$ cat config.mk
export PLATFORM = asap7
export DESIGN_NAME = dbus_arbiter_flat
export DESIGN_NICKNAME = d
export VERILOG_FILES = /design/src/rtl/dbus_arbiter_if.sv /design/src/rtl/dbus_arbiter.sv /design/src/flat_wrapper.sv
export SDC_FILE = /design/constraint.sdc
export NUM_CORES = 1
export LEC_CHECK = 0
export BUFFER_PORTS_ARGS = -buffer_cell BUFx3_ASAP7_75t_R
export CAP_MARGIN = 0
export CORE_ASPECT_RATIO = 0.8
export CORE_MARGIN = 2.5
export CORE_UTILIZATION = 30
export CORNER = TC
export CTS_CLUSTER_SIZE = 14
export DETAILED_ROUTE_END_ITERATION = 16
export PLACE_DENSITY_LB_ADDON = 0.05
export SLEW_MARGIN = 20
export SYNTH_ARGS = -nofsm -noshare
export SYNTH_HDL_FRONTEND = slang
export SYNTH_SLANG_ARGS = --single-unit
$ cat constraint.sdc
# times in ps, capacitances in fF
create_clock -name clk -period 1470 [get_ports clk]
set_input_delay 220.5 -clock clk [delete_from_list [all_inputs] [get_ports clk]]
set_output_delay 220.5 -clock clk [all_outputs]
set_load 1 [all_outputs]
$ cat src/rtl/dbus_arbiter_if.sv
// Bundle of every handshake/bus signal around the two-master data bus
// arbiter: both requester ports plus the shared slave-side port.
//   slave  : the arbiter's view (serves the masters, drives the s_* bus)
//   master : the environment's view (requesters and the slave device)
interface dbus_arbiter_if #(
  parameter int AW = 64,
  parameter int DW = 64
);
  // master 0 (CPU data port)
  logic          m0_req;
  logic [AW-1:0] m0_addr;
  logic [DW-1:0] m0_wdata;
  logic          m0_rw;
  logic [1:0]    m0_word;
  logic          m0_ack;
  logic          m0_err;
  logic [DW-1:0] m0_rdata;
  // master 1 (debug loader / DMA)
  logic          m1_req;
  logic [AW-1:0] m1_addr;
  logic [DW-1:0] m1_wdata;
  logic          m1_rw;
  logic [1:0]    m1_word;
  logic          m1_ack;
  logic          m1_err;
  logic [DW-1:0] m1_rdata;
  // shared slave-side port
  logic          s_req;
  logic [AW-1:0] s_addr;
  logic [DW-1:0] s_wdata;
  logic          s_rw;
  logic [1:0]    s_word;
  logic          s_ready;
  logic [DW-1:0] s_rdata;

  modport slave (
    input  m0_req, m0_addr, m0_wdata, m0_rw, m0_word,
    output m0_ack, m0_err, m0_rdata,
    input  m1_req, m1_addr, m1_wdata, m1_rw, m1_word,
    output m1_ack, m1_err, m1_rdata,
    output s_req, s_addr, s_wdata, s_rw, s_word,
    input  s_ready, s_rdata
  );

  modport master (
    output m0_req, m0_addr, m0_wdata, m0_rw, m0_word,
    input  m0_ack, m0_err, m0_rdata,
    output m1_req, m1_addr, m1_wdata, m1_rw, m1_word,
    input  m1_ack, m1_err, m1_rdata,
    input  s_req, s_addr, s_wdata, s_rw, s_word,
    output s_ready, s_rdata
  );
endinterface

$ cat src/rtl/dbus_arbiter.sv
// Two-master round-robin arbiter for the shared data bus. One transaction
// in flight at a time; a slave that never answers is turned into an error
// completion after TIMEOUT cycles.
module dbus_arbiter #(
  parameter int AW      = 64,
  parameter int DW      = 64,
  parameter int TIMEOUT = 16
) (
  input  logic         clk,
  input  logic         rst,
  dbus_arbiter_if.slave bus,
  output logic         owner,
  output logic         busy
);

  localparam int CW = $clog2(TIMEOUT) + 1;

  typedef enum logic [1:0] {IDLE, ISSUE, DONE} state_t;

  state_t        state;
  logic          last_gnt;
  logic [CW-1:0] cnt;

  logic          winner;
  logic [AW-1:0] sel_addr;
  logic [DW-1:0] sel_wdata;
  logic          sel_rw;
  logic [1:0]    sel_word;
  logic          tmo;
  logic          fin;
  logic [DW-1:0] fin_data;
  logic          fin_err;

  // Round-robin pick and field mux for the cycle a request is accepted.
  always_comb begin
    winner = bus.m1_req;
    if (bus.m0_req && bus.m1_req) winner = ~last_gnt;
    sel_addr  = winner ? bus.m1_addr  : bus.m0_addr;
    sel_wdata = winner ? bus.m1_wdata : bus.m0_wdata;
    sel_rw    = winner ? bus.m1_rw    : bus.m0_rw;
    sel_word  = winner ? bus.m1_word  : bus.m0_word;
  end

  // Completion decode during ISSUE; s_ready beats a coincident timeout.
  always_comb begin
    tmo      = (cnt == CW'(TIMEOUT - 1));
    fin      = bus.s_ready || tmo;
    fin_data = bus.s_ready ? bus.s_rdata : {DW{1'b1}};
    fin_err  = ~bus.s_ready;
  end

  // Arbitration FSM; every output is a register.
  always_ff @(posedge clk or posedge rst) begin
    if (rst) begin
      state      <= IDLE;
      last_gnt   <= 1'b1;
      cnt        <= '0;
      owner      <= 1'b0;
      busy       <= 1'b0;
      bus.s_req  <= 1'b0;
      bus.s_addr <= '0;
      bus.s_wdata <= '0;
      bus.s_rw   <= 1'b0;
      bus.s_word <= 2'b00;
      bus.m0_ack <= 1'b0;
      bus.m0_err <= 1'b0;
      bus.m0_rdata <= '0;
      bus.m1_ack <= 1'b0;
      bus.m1_err <= 1'b0;
      bus.m1_rdata <= '0;
    end else begin
      case (state)
        IDLE: begin
          if (bus.m0_req || bus.m1_req) begin
            owner       <= winner;
            busy        <= 1'b1;
            cnt         <= '0;
            bus.s_req   <= 1'b1;
            bus.s_addr  <= sel_addr;
            bus.s_wdata <= sel_wdata;
            bus.s_rw    <= sel_rw;
            bus.s_word  <= sel_word;
            state       <= ISSUE;
          end
        end
        ISSUE: begin
          cnt <= cnt + 1'b1;
          if (fin) begin
            bus.s_req <= 1'b0;
            if (owner) begin
              bus.m1_ack   <= 1'b1;
              bus.m1_err   <= fin_err;
              bus.m1_rdata <= fin_data;
            end else begin
              bus.m0_ack   <= 1'b1;
              bus.m0_err   <= fin_err;
              bus.m0_rdata <= fin_data;
            end
            state <= DONE;
          end
        end
        DONE: begin
          // Requests are ignored here so a req still high on the ack
          // cycle is only seen again in IDLE, as a new transaction.
          bus.m0_ack <= 1'b0;
          bus.m1_ack <= 1'b0;
          busy       <= 1'b0;
          last_gnt   <= owner;
          cnt        <= '0;
          state      <= IDLE;
        end
        default: state <= IDLE;
      endcase
    end
  end

endmodule

$ cat src/flat_wrapper.sv
// flat-port wrapper written by rule: the top's interface ports become plain ports
module dbus_arbiter_flat 
#(
  parameter int AW      = 64,
  parameter int DW      = 64,
  parameter int TIMEOUT = 16
)
  (clk, rst, owner, busy, bus_m0_req, bus_m0_addr, bus_m0_wdata, bus_m0_rw, bus_m0_word, bus_m0_ack, bus_m0_err, bus_m0_rdata, bus_m1_req, bus_m1_addr, bus_m1_wdata, bus_m1_rw, bus_m1_word, bus_m1_ack, bus_m1_err, bus_m1_rdata, bus_s_req, bus_s_addr, bus_s_wdata, bus_s_rw, bus_s_word, bus_s_ready, bus_s_rdata);
  dbus_arbiter_if #(.AW(AW), .DW(DW)) bus_i ();
  input  logic clk;
  input  logic rst;
  output logic owner;
  output logic busy;
  input wire logic [$bits(bus_i.m0_req)-1:0] bus_m0_req;
  input wire logic [$bits(bus_i.m0_addr)-1:0] bus_m0_addr;
  input wire logic [$bits(bus_i.m0_wdata)-1:0] bus_m0_wdata;
  input wire logic [$bits(bus_i.m0_rw)-1:0] bus_m0_rw;
  input wire logic [$bits(bus_i.m0_word)-1:0] bus_m0_word;
  output wire logic [$bits(bus_i.m0_ack)-1:0] bus_m0_ack;
  output wire logic [$bits(bus_i.m0_err)-1:0] bus_m0_err;
  output wire logic [$bits(bus_i.m0_rdata)-1:0] bus_m0_rdata;
  input wire logic [$bits(bus_i.m1_req)-1:0] bus_m1_req;
  input wire logic [$bits(bus_i.m1_addr)-1:0] bus_m1_addr;
  input wire logic [$bits(bus_i.m1_wdata)-1:0] bus_m1_wdata;
  input wire logic [$bits(bus_i.m1_rw)-1:0] bus_m1_rw;
  input wire logic [$bits(bus_i.m1_word)-1:0] bus_m1_word;
  output wire logic [$bits(bus_i.m1_ack)-1:0] bus_m1_ack;
  output wire logic [$bits(bus_i.m1_err)-1:0] bus_m1_err;
  output wire logic [$bits(bus_i.m1_rdata)-1:0] bus_m1_rdata;
  output wire logic [$bits(bus_i.s_req)-1:0] bus_s_req;
  output wire logic [$bits(bus_i.s_addr)-1:0] bus_s_addr;
  output wire logic [$bits(bus_i.s_wdata)-1:0] bus_s_wdata;
  output wire logic [$bits(bus_i.s_rw)-1:0] bus_s_rw;
  output wire logic [$bits(bus_i.s_word)-1:0] bus_s_word;
  input wire logic [$bits(bus_i.s_ready)-1:0] bus_s_ready;
  input wire logic [$bits(bus_i.s_rdata)-1:0] bus_s_rdata;
  assign bus_i.m0_req = bus_m0_req;
  assign bus_i.m0_addr = bus_m0_addr;
  assign bus_i.m0_wdata = bus_m0_wdata;
  assign bus_i.m0_rw = bus_m0_rw;
  assign bus_i.m0_word = bus_m0_word;
  assign bus_m0_ack = bus_i.m0_ack;
  assign bus_m0_err = bus_i.m0_err;
  assign bus_m0_rdata = bus_i.m0_rdata;
  assign bus_i.m1_req = bus_m1_req;
  assign bus_i.m1_addr = bus_m1_addr;
  assign bus_i.m1_wdata = bus_m1_wdata;
  assign bus_i.m1_rw = bus_m1_rw;
  assign bus_i.m1_word = bus_m1_word;
  assign bus_m1_ack = bus_i.m1_ack;
  assign bus_m1_err = bus_i.m1_err;
  assign bus_m1_rdata = bus_i.m1_rdata;
  assign bus_s_req = bus_i.s_req;
  assign bus_s_addr = bus_i.s_addr;
  assign bus_s_wdata = bus_i.s_wdata;
  assign bus_s_rw = bus_i.s_rw;
  assign bus_s_word = bus_i.s_word;
  assign bus_i.s_ready = bus_s_ready;
  assign bus_i.s_rdata = bus_s_rdata;
  dbus_arbiter #(.AW(AW), .DW(DW), .TIMEOUT(TIMEOUT)) u_core (.clk(clk), .rst(rst), .bus(bus_i), .owner(owner), .busy(busy));
endmodule
==> results of run 1 <==
-- cells by family (layout without fill, tap and decap cells) --
kind of cell           count (synthesis)  in the layout  synth area share
flip-flops                           274            274             0.514
buffers and inverters                433            984             0.123
other                                  1            274          0.000217
AND/OR/NAND/NOR                      217            217            0.0947
AO/OA/AOI/OAI                        418            418             0.268
-- sequential cells by signal (all words and copies together) (netlist names), 2 cells and up --
register / flops
u_core.bus.m0_rdata: 64
u_core.bus.s_addr: 64
u_core.cnt: 5
u_core.bus.m1_rdata: 64
u_core.state: 2
u_core.bus.s_wdata: 64
u_core.bus.s_word: 2
-- metal layers --
metal / track usage / share of wire / up-vias
M1: - / - / 5652
M2: 0.158 / 0.32 / 8419
M3: 0.140 / 0.39 / 987
M4: 0.0609 / 0.14 / 474
M5: 0.0752 / 0.16 / 14
M6: 0 / 0 / 8
M7: 0 / 0 / -
-- final timing paths --
kind	end	depth (start not counted)
worst max-delay path	u_core.bus.s_addr[1]$_DFFE_PP0P_	9
worst min-delay path	u_core.bus.s_wdata[37]$_DFFE_PP0P_	1
worst max register to register	u_core.bus.s_addr[1]$_DFFE_PP0P_	8
worst min register to register	u_core.bus.s_wdata[37]$_DFFE_PP0P_	1
max in group asynchronous	u_core.last_gnt$_DFFE_PP1P_	4
min in group asynchronous	u_core.bus.s_wdata[29]$_DFFE_PP0P_	2
-- worst max-delay path: stages --
cell and delay, ps:
BUFx3 17, NOR2x1 15, OR3x1 61, BUFx6f 37
BUFx24 30, BUFx24 45, BUFx6f 75, AOI21x1 34
AOI22x1 20
-- metrics by stage --
step	power (mW)	util	cell area [µm²]	instances
finish	1.22	0.414	275	2380
global route	1.28	0.414	275	2380
CTS	1.23	0.408	271	2370
detailed placement	1.05	0.398	264	2345
global placement	1.04	0.398	264	2345
floorplan	0.817	-	214	1616
-- area by class of cell --
| cell class | instances | area share |
|---|---|---|
| clock inverter | 2 | 0.000902 |
| sequential | 274 | 0.378 |
| multi-input combinational | 635 | 0.266 |
| tie | 274 | 0.0436 |
| timing repair buffer | 623 | 0.210 |
| tap | 213 | 0.0226 |
| inverter | 336 | 0.0537 |
| clock buffer | 23 | 0.0252 |
-- Yosys cell counts --
library cell	count
OA21x2	7
AND2x2	4
NOR2x2	1
TIEHIx1	1
OR4x1	1
DFFASRHQNx1	274
AND3x1	67
BUFx6f	2
AO21x1	8
OR2x2	1
BUFx4f	11
INVx1	335
AOI22x1	194
INVx2	1
AOI21x1	200
BUFx2	53
OR3x1	4
NAND2x1	134
BUFx3	20
NAND2x2	1
OAI21x1	9
NOR2x1	4
BUFx12f	11
-- report_power, final --
| group | switching [mW] | internal (mW) |
|---|---|---|
| registers | 0.0836 | 0.388 |
| clock network | 0.0835 | 0.101 |
| logic | 0.291 | 0.274 |
==> results.md, run 1 <==
- Synth top area share: 0.514
- Largest area contributor in the netlist: DFFASRHQNx1
- DIE WIDTH: 34.0 µm
- Overall via count from detail_route: 15554
- Tmin final: 576 ps
- Initial DRT Pass Iterations: 4
- Crit path DAT: 638 ps
- Post-Syn Instances: 1343
- Fin nets: 2498
- Reg clk slew, reported paths: 13 ps
- Boundary pin count: 597
- Req. time, crit path: 1531 ps
- Setup crit end kind: register
- Worst skew pair latency: 93 ps
- Multi-input combinational cell area: 73.2 µm²
- Filler cells: 3516
- Clk buf depth: 3
- Final HPWL DP: 5470 µm
- Clk_skew: 7.80 ps
- Total grt overflow: 0
- Inserted Clock Buffers: 23
- Kind of critical path: in2reg
- Vias in the first global route: 15055
- Syn. warnings: 1
- Crit path launch type: input pin
- RD Place Congestion: 0.564
- Most common cell after layout, fill and taps aside: BUFx3
- Drt drc: 0
- Die Y: 28.2 µm
- Setup violators final: 0
- Status: finished clean
- CTS tree: done
- P&R area growth vs syn: 36.2%
- CP Launch Point: bus_m0_req
- Effective utilization at floorplan: 0.304
- Setup WS pre-CTS: 830 ps
- P_leak: 196 nW
- Final Cycle Share: 0.392
- Hold bufs inserted after CTS: 0
- Final WS setup: 894 ps
- Layout cell share with drive strength beyond 1: 0.307
- Pwr Density: 4440 nW/µm²
- Via/cell ratio: 6.54
- M3 WL post-DR: 2730 µm
- Final Max Tran Viols: 0
- Most frequent cells in the layout: 607 x BUFx3, 334 x INVx1, 274 x DFFASRHQNx1, 274 x TIEHIx1, 200 x AOI21x1
- Core area: 664 µm²
- HP Start: u_core.bus.s_wdata[37]$_DFFE_PP0P_
- Register area: 104 µm²
- Flop-to-flop setup slack: 937 ps
- Post-synthesis sequential area ratio: 0.514
- Synth area leaders: DFFASRHQNx1 51%, AOI22x1 14%, AOI21x1 12%
- Worst Tran Pin Value: 246 ps
- Worst R2R Start: u_core.state[1]$_DFFE_PP0P_
- Cell Area, Synth: 202 µm²
- Routed wire length: 7090 µm
- Average size of a mapped cell: 0.150 µm²
- Iter 0 DRT Violations: 231
- Global-route wire length before repair: 10000 µm
- Row count: 85
- Post-CTS sizing: 0
- Largest net degree at the start of global routing: 95
- Clk sinks: 274
- Max-Cap Viols: 0
- DRT antenna net count: 0
- Max Fclk: 1.74 GHz
- Slew margin rel.: 0.233
- Worst vdd ir: 1.31 mV
- Wirelength per Cell: 2.98 µm
- CP Max Fanout: 83
- Setup Buffers After CTS: 0
- Final hold vios: 0
- Antenna Cells: 0
- I/O Buffers: 596
- RSZ-0062 raised after global routing: false
- Total GRT Usage: 0.0861
- Yosys cell types: 23
- Hold Crit Class: reg2reg
- Fin Setup TNS: 0 ps
- Root buffer cell: BUFx8
- Seq cells post-synth: 274
- M2 Wirelength: 2250 µm
- Die area: 959 µm²
- Hold Slack: 56.3 ps
- M4 wire length: 991 µm
- H-tree levels: 1
Note: power is estimated with default switching activity, not from simulation.
==> inputs of run 2 (changes only) <==
Clock period 1470 ps to 548 ps, I/O delays scaled along.
==> results.md, run 2 (synthesis results as in run 1) <==
- Wirelength per Cell: 2.98 µm (about the same)
- Final core occ: 0.412 (-0.00160)
- Boundary pin count: 597 (unchanged)
- Flop-to-flop setup slack: 143 ps (-794 ps)
- Worst Reg-to-Reg Cells: 5 (-3)
- Post-route cell area: 274 µm² (-0.39%)
- R2r endpoint: u_core.bus.m0_rdata[57]$_DFFE_PP0P_
- Setup crit end kind: register
- Status: finished clean
- Max-Cap Viols: 0 (unchanged)
- Overall via count from detail_route: 15734 (+1.2%)
- Effective utilization at floorplan: 0.304 (unchanged)
- Kind of critical path: reg2reg
- Largest net degree at the start of global routing: 105 (+11%)
- Worst R2R Start: u_core.cnt[0]$_DFFE_PP0P_
- Register area: 104 µm² (unchanged)
- Fin Setup TNS: 0 ps (unchanged)
- P&R area growth vs syn: 35.6%
- Clk_skew: 10.9 ps (+3.10 ps)
- Layout cell share with drive strength beyond 1: 0.309 (+0.00255)
- Req. time, crit path: 609 ps (-923 ps)
- Setup Buffers After CTS: 0 (unchanged)
- Hold endpoint: u_core.bus.s_wdata[54]$_DFFE_PP0P_
- I/O Buffers: 596 (unchanged)
- Initial DRT Pass Iterations: 4 (unchanged)
- Final Max Tran Viols: 0 (unchanged)
- Reg clk slew, reported paths: 14 ps (about the same)
- Final hold vios: 0 (unchanged)
- Hold Crit Class: in2reg
- Via/cell ratio: 6.59 (+0.82%)
- CTS tree: done
- HP Start: bus_m1_wdata[54]
- Hold bufs inserted after CTS: 1 (+1)
- Drt drc: 0 (unchanged)
- Fin nets: 2506 (+0.32%)
- Tmin final: 405 ps
- Setup WS pre-CTS: 173 ps (-657 ps)
- Worst vdd ir: 3.53 mV (+170%)
- Hold path depth: 3 (+2)
- Slew margin rel.: 0.267 (+0.0346)
- RSZ-0062 raised after global routing: false
- Most common cell after layout, fill and taps aside: BUFx3
- Root buffer cell: BUFx8
- Total GRT Usage: 0.0866 (+0.000463)
- Row count: 85 (unchanged)
- Filler cells: 3510 (-0.17%)
- Die Y: 28.2 µm (unchanged)
- Most frequent cells in the layout: 614 x BUFx3, 334 x INVx1, 274 x DFFASRHQNx1, 274 x TIEHIx1, 200 x AOI21x1
- Final HPWL DP: 5630 µm (+2.9%)
- Antenna Cells: 0 (unchanged)
- Die area: 959 µm² (unchanged)
- Worst skew pair latency: 95 ps (+2 ps)
- RD Place Congestion: 0.566 (+0.35%)
- Global-route wire length before repair: 10100 µm (+0.67%)
- Multi-input combinational cell area: 73.2 µm² (unchanged)
- Vias in the first global route: 15042 (-0.086%)
- Placed cell areas: 266 µm² (+0.67%)
- CP Max Fanout: 59 (-29%)
- Worst Tran Pin Value: 234 ps (-11.1 ps)
- Clk buf depth: 3 (unchanged)
- H-tree levels: 1 (unchanged)
- Max Fclk: 2.47 GHz
- Iter 0 DRT Violations: 292 (+26%)
- DIE WIDTH: 34.0 µm (unchanged)
- Setup violators final: 0 (unchanged)
- Tot Pwr: 3.25 mW (+170%)
- P_leak: 193 nW (-1.3%)
- Inserted Clock Buffers: 23 (unchanged)
- Core area: 664 µm² (unchanged)
- Clk sinks: 274 (unchanged)
- Pwr Density: 11900 nW/µm² (+170%)
- Crit path DAT: 466 ps (-172 ps)
- Final WS setup: 143 ps (-751 ps)
- Post-CTS sizing: 0 (unchanged)
- Total grt overflow: 0 (unchanged)
- Final Cycle Share: 0.740
- Routed wire length: 7110 µm (+0.25%)
- DRT antenna net count: 0 (unchanged)
- Crit path launch type: register
## run 2: changes by cell type in the layout (fill, tap and decap cells not counted), sizes merged
| cell | previous run | this run |
|---|---|---|
| BUF | 646 | 654 |
## run 2: area by class of cell
class / count / area share
sequential: 274 / 0.379
multi-input combinational: 635 / 0.267
timing repair buffer: 631 / 0.207
inverter: 336 / 0.0541
tie: 274 / 0.0438
clock buffer: 23 / 0.0253
tap: 213 / 0.0227
clock inverter: 2 / 0.000905
## run 2: through the flow
step	cells	hold WS, ps
after floorplan	1616	55.0
after global placement	2360	56.6
after detailed placement	2360	57.0
after CTS	2386	0.806
after global routing	2388	2.33
final	2388	7.06
## run 2: how the worst max path moves through the flow
stage                         startpoint                                   to  slack (ps)  cells past startpoint
2_1_floorplan                        rst          u_core.last_gnt$_DFFE_PP1P_         116                      1
4_1_cts        u_core.cnt[0]$_DFFE_PP0P_  u_core.bus.m0_rdata[43]$_DFFE_PP0P_         178                      5
6_report       u_core.cnt[0]$_DFFE_PP0P_  u_core.bus.m0_rdata[57]$_DFFE_PP0P_         143                      5
5_1_grt        u_core.cnt[0]$_DFFE_PP0P_  u_core.bus.m0_rdata[48]$_DFFE_PP0P_         133                      5
3_3_place_gp                 bus_s_ready  u_core.bus.m1_rdata[44]$_DFFE_PP0P_         179                      5
3_5_place_dp                 bus_s_ready  u_core.bus.m1_rdata[38]$_DFFE_PP0P_         173                      5
## run 2: worst max-delay path: stages (launching register included)
cell and delay (ps):
DFFASRHQNx1 82, OR4x1 59, NOR2x2 27, OAI21x1 42
BUFx6f 56, AOI22x1 40
## run 2: metal layers
metal | vias up | GRT usage | wire length, µm
M7 | - | 0 | 0
M6 | 14 | 0 | 0
M5 | 22 | 0.0676 | 1000
M4 | 472 | 0.0648 | 1060
M3 | 1005 | 0.139 | 2700
M2 | 8553 | 0.165 | 2350
M1 | 5668 | - | -
## run 2: where the power goes
part	internal [mW]	switching [mW]
clock	0.270	0.226
sequential	1.04	0.226
combinational	0.709	0.780
total	2.02	1.23
==> inputs of run 3 (changes only) <==
Settings changed: ABC_AREA from default to 1.
Clock period 548 ps to 340 ps, I/O delays scaled along.
==> results.md, run 3 <==
- Average size of a mapped cell: 0.138 µm² (-8.1%)
- Setup violators final: 0 (unchanged)
- Clk sinks: 274 (unchanged)
- Worst vdd ir: 5.96 mV (+69%)
- Max-Cap Viols: 0 (unchanged)
- Most common cell after layout, fill and taps aside: BUFx3
- Wirelength per Cell: 2.53 µm (-15%)
- Tot Pwr: 5.72 mW (+76%)
- Boundary pin count: 597 (unchanged)
- Placed cell areas: 272 µm² (+2.4%)
- HP Start: bus_s_rdata[9]
- Buf+Inv Stages, Crit Path: 2 (+1)
- Reg clk slew, reported paths: 13 ps (about the same)
- Drt drc: 0 (unchanged)
- Global-route wire length before repair: 11200 µm (+11%)
- Req. time, crit path: 403 ps (-206 ps)
- Effective utilization at floorplan: 0.306 (+0.00193)
- DIE WIDTH: 34.2 µm (+0.59%)
- Yosys cell types: 23 (unchanged)
- Row count: 85 (unchanged)
- Ys flop type: DFFASRHQNx1
- H-tree levels: 1 (unchanged)
- Total GRT Usage: 0.0925 (+0.00595)
- Root buffer cell: BUFx8
- Fin nets: 3172 (+27%)
- RD Place Congestion: 0.559 (-1.1%)
- Inserted Clock Buffers: 23 (unchanged)
- Post-route cell area: 318 µm² (+16%)
- P&R area growth vs syn: 55.3%
- Clk_skew: 8.82 ps (-2.08 ps)
- I/O Buffers: 596 (unchanged)
- M3 WL post-DR: 3430 µm (+27%)
- Post-synthesis sequential area ratio: 0.507 (-0.00704)
- CTS tree: done
- Vias in the first global route: 18132 (+21%)
- CP max stage delay: 70 ps (-12 ps)
- CP Launch Point: u_core.state[1]$_DFFE_PP0P_
- Worst Tran Pin Value: 182 ps (-52.4 ps)
- Die Y: 28.4 µm (+0.57%)
- Top delay family on crit path: flip-flops
- Antenna Cells: 0 (unchanged)
- Critical Path Stages: 6 (+1)
- Critical path's slowest cell: DFFASRHQNx1
- CP Max Fanout: 44 (-25%)
- Synth area leaders: DFFASRHQNx1 51%, AOI22x1 14%, INVx1 10%
- Final Max Tran Viols: 0 (unchanged)
- Worst R2R Start: u_core.state[1]$_DFFE_PP0P_
- M2 Wirelength: 2580 µm (+10%)
- Worst skew pair latency: 94 ps (about the same)
- Via/cell ratio: 6.07 (-7.9%)
- Status: finished clean
- Worst Reg-to-Reg Cells: 6 (+1)
- Overall via count from detail_route: 18537 (+18%)
- Fin Setup TNS: 0 ps (unchanged)
- Setup crit end kind: register
- Clk buf depth: 3 (unchanged)
- Crit path DAT: 378 ps (-89 ps)
- M4 wire length: 865 µm (-18%)
- Cell Area, Synth: 205 µm² (+1.4%)
- Pwr Density: 18000 nW/µm² (+51%)
- Kind of critical path: reg2reg
- Slew margin rel.: 0.431 (+0.164)
- Largest area contributor in the netlist: DFFASRHQNx1
- Top cell types by occurrence after synthesis: 472 x INVx1, 274 x DFFASRHQNx1, 196 x AOI22x1
- Total grt overflow: 0 (unchanged)
- Final HPWL DP: 5770 µm (+2.5%)
- Most frequent cells in the layout: 620 x BUFx3, 523 x BUFx2, 471 x INVx1
- Most common cell in the netlist: INVx1
- Layout cell share with drive strength beyond 1: 0.467 (+0.157)
- P_leak: 240 nW (+24%)
- Hold Crit Class: in2reg
- Final hold vios: 0 (unchanged)
- Synth async-reset ratio: 1.00 (unchanged)
- CP Cell Sequence: INVx1 > NOR2x2 > NAND2x2 > NOR2x1 > BUFx10 > AOI22x1
- Largest net degree at the start of global routing: 99 (-5.7%)
- Final Cycle Share: 0.925 (+0.185)
- Tmin final: 314 ps (-91.0 ps)
- DRT antenna net count: 0 (unchanged)
- Crit path launch type: register
- Routed wire length: 7720 µm (+8.5%)
- Initial DRT Pass Iterations: 3 (-1)
- Syn. warnings: 1 (unchanged)
- RSZ-0062 raised after global routing: false
- Hold path depth: 4 (+1)
- Post-Syn Instances: 1481 (+10%)
- Iter 0 DRT Violations: 299 (+2.4%)
- Synth top area share: 0.507 (-0.00704)
- Die area: 970 µm² (+1.2%)
- Max Fclk: 3.18 GHz (+29%)
- Seq cells post-synth: 274 (unchanged)
- Core area: 669 µm² (+0.75%)
[run 3: kinds of logic (layout without fill, tap and decap cells)]
logic type | after synthesis | after routing | share of synthesized area
AND/OR/NAND/NOR | 221 | 221 | 0.0997
XOR/XNOR | 1 | 1 | 0.000784
buffers and inverters | 573 | 1660 | 0.140
AO/OA/AOI/OAI | 411 | 411 | 0.252
other | 1 | 274 | 0.000214
flip-flops | 274 | 274 | 0.507
[run 3: layer usage]
layer	up-vias	global-route usage	share of wire
M1	7052	-	-
M2	9993	0.177	0.33
M3	1065	0.177	0.44
M4	423	0.0495	0.11
M5	4	0.0537	0.11
M6	0	0	0
M7	-	0	0
[run 3: power breakdown]
group	switching [mW]	internal, mW	leakage [nW]	total, mW
sequential	0.355	1.68	51.5	2.03
combinational	1.35	1.54	177	2.89
clock	0.365	0.436	11.3	0.800
total	2.07	3.65	240	5.72
[run 3: metrics by stage]
| stage | util | setup WS, ps | hold slack (ps) | cells |
|---|---|---|---|---|
| after floorplan | - | 25.3 | 55.1 | 1754 |
| after global placement | 0.407 | 31.0 | 57.0 | 2502 |
| after detailed placement | 0.407 | 32.9 | 57.5 | 2502 |
| after CTS | 0.473 | 25.7 | -22.9 | 3033 |
| after global routing | 0.475 | 16.8 | 1.24 | 3054 |
| final | 0.475 | 25.5 | 5.82 | 3054 |
[run 3: path summary, 6_finish.rpt]
| path | end | slack [ps] |
|---|---|---|
| worst max-delay path | u_core.bus.m1_rdata[18]$_DFFE_PP0P_ | 26 |
| worst min register to register | u_core.bus.m1_ack$_DFFE_PP0P_ | 57 |
| worst min-delay path | u_core.bus.m1_rdata[9]$_DFFE_PP0P_ | 6 |
| min in group asynchronous | u_core.bus.s_addr[8]$_DFFE_PP0P_ | 21 |
| max in group asynchronous | u_core.bus.m0_rdata[45]$_DFFE_PP0P_ | 178 |
| worst max register to register | u_core.bus.m1_rdata[18]$_DFFE_PP0P_ | 26 |
[run 3: timing repair]
item                                    4_1_cts  5_1_grt
endpoints found under the setup margin        0       20
hold buffers                                506       17
setup buffers                                 0        4
gates resized for setup                       0        1
hold endpoints to repair                    265        7
[run 3: area by class of cell]
cell class	count	area [µm²]
Clock inverter	2	0.248
Tie cell	274	12.0
Clock buffer	23	6.94
Timing Repair Buffer	1162	95.6
Sequential cell	274	104
Tap cell	213	6.21
Fill cell	3785	351
Multi-Input combinational cell	633	72.2
Inverter	473	20.9
[run 3: tightest hold or removal path: stages]
cell	delay (ps)
BUFx2	15
BUFx3	16
INVx1	17
AOI22x1	13
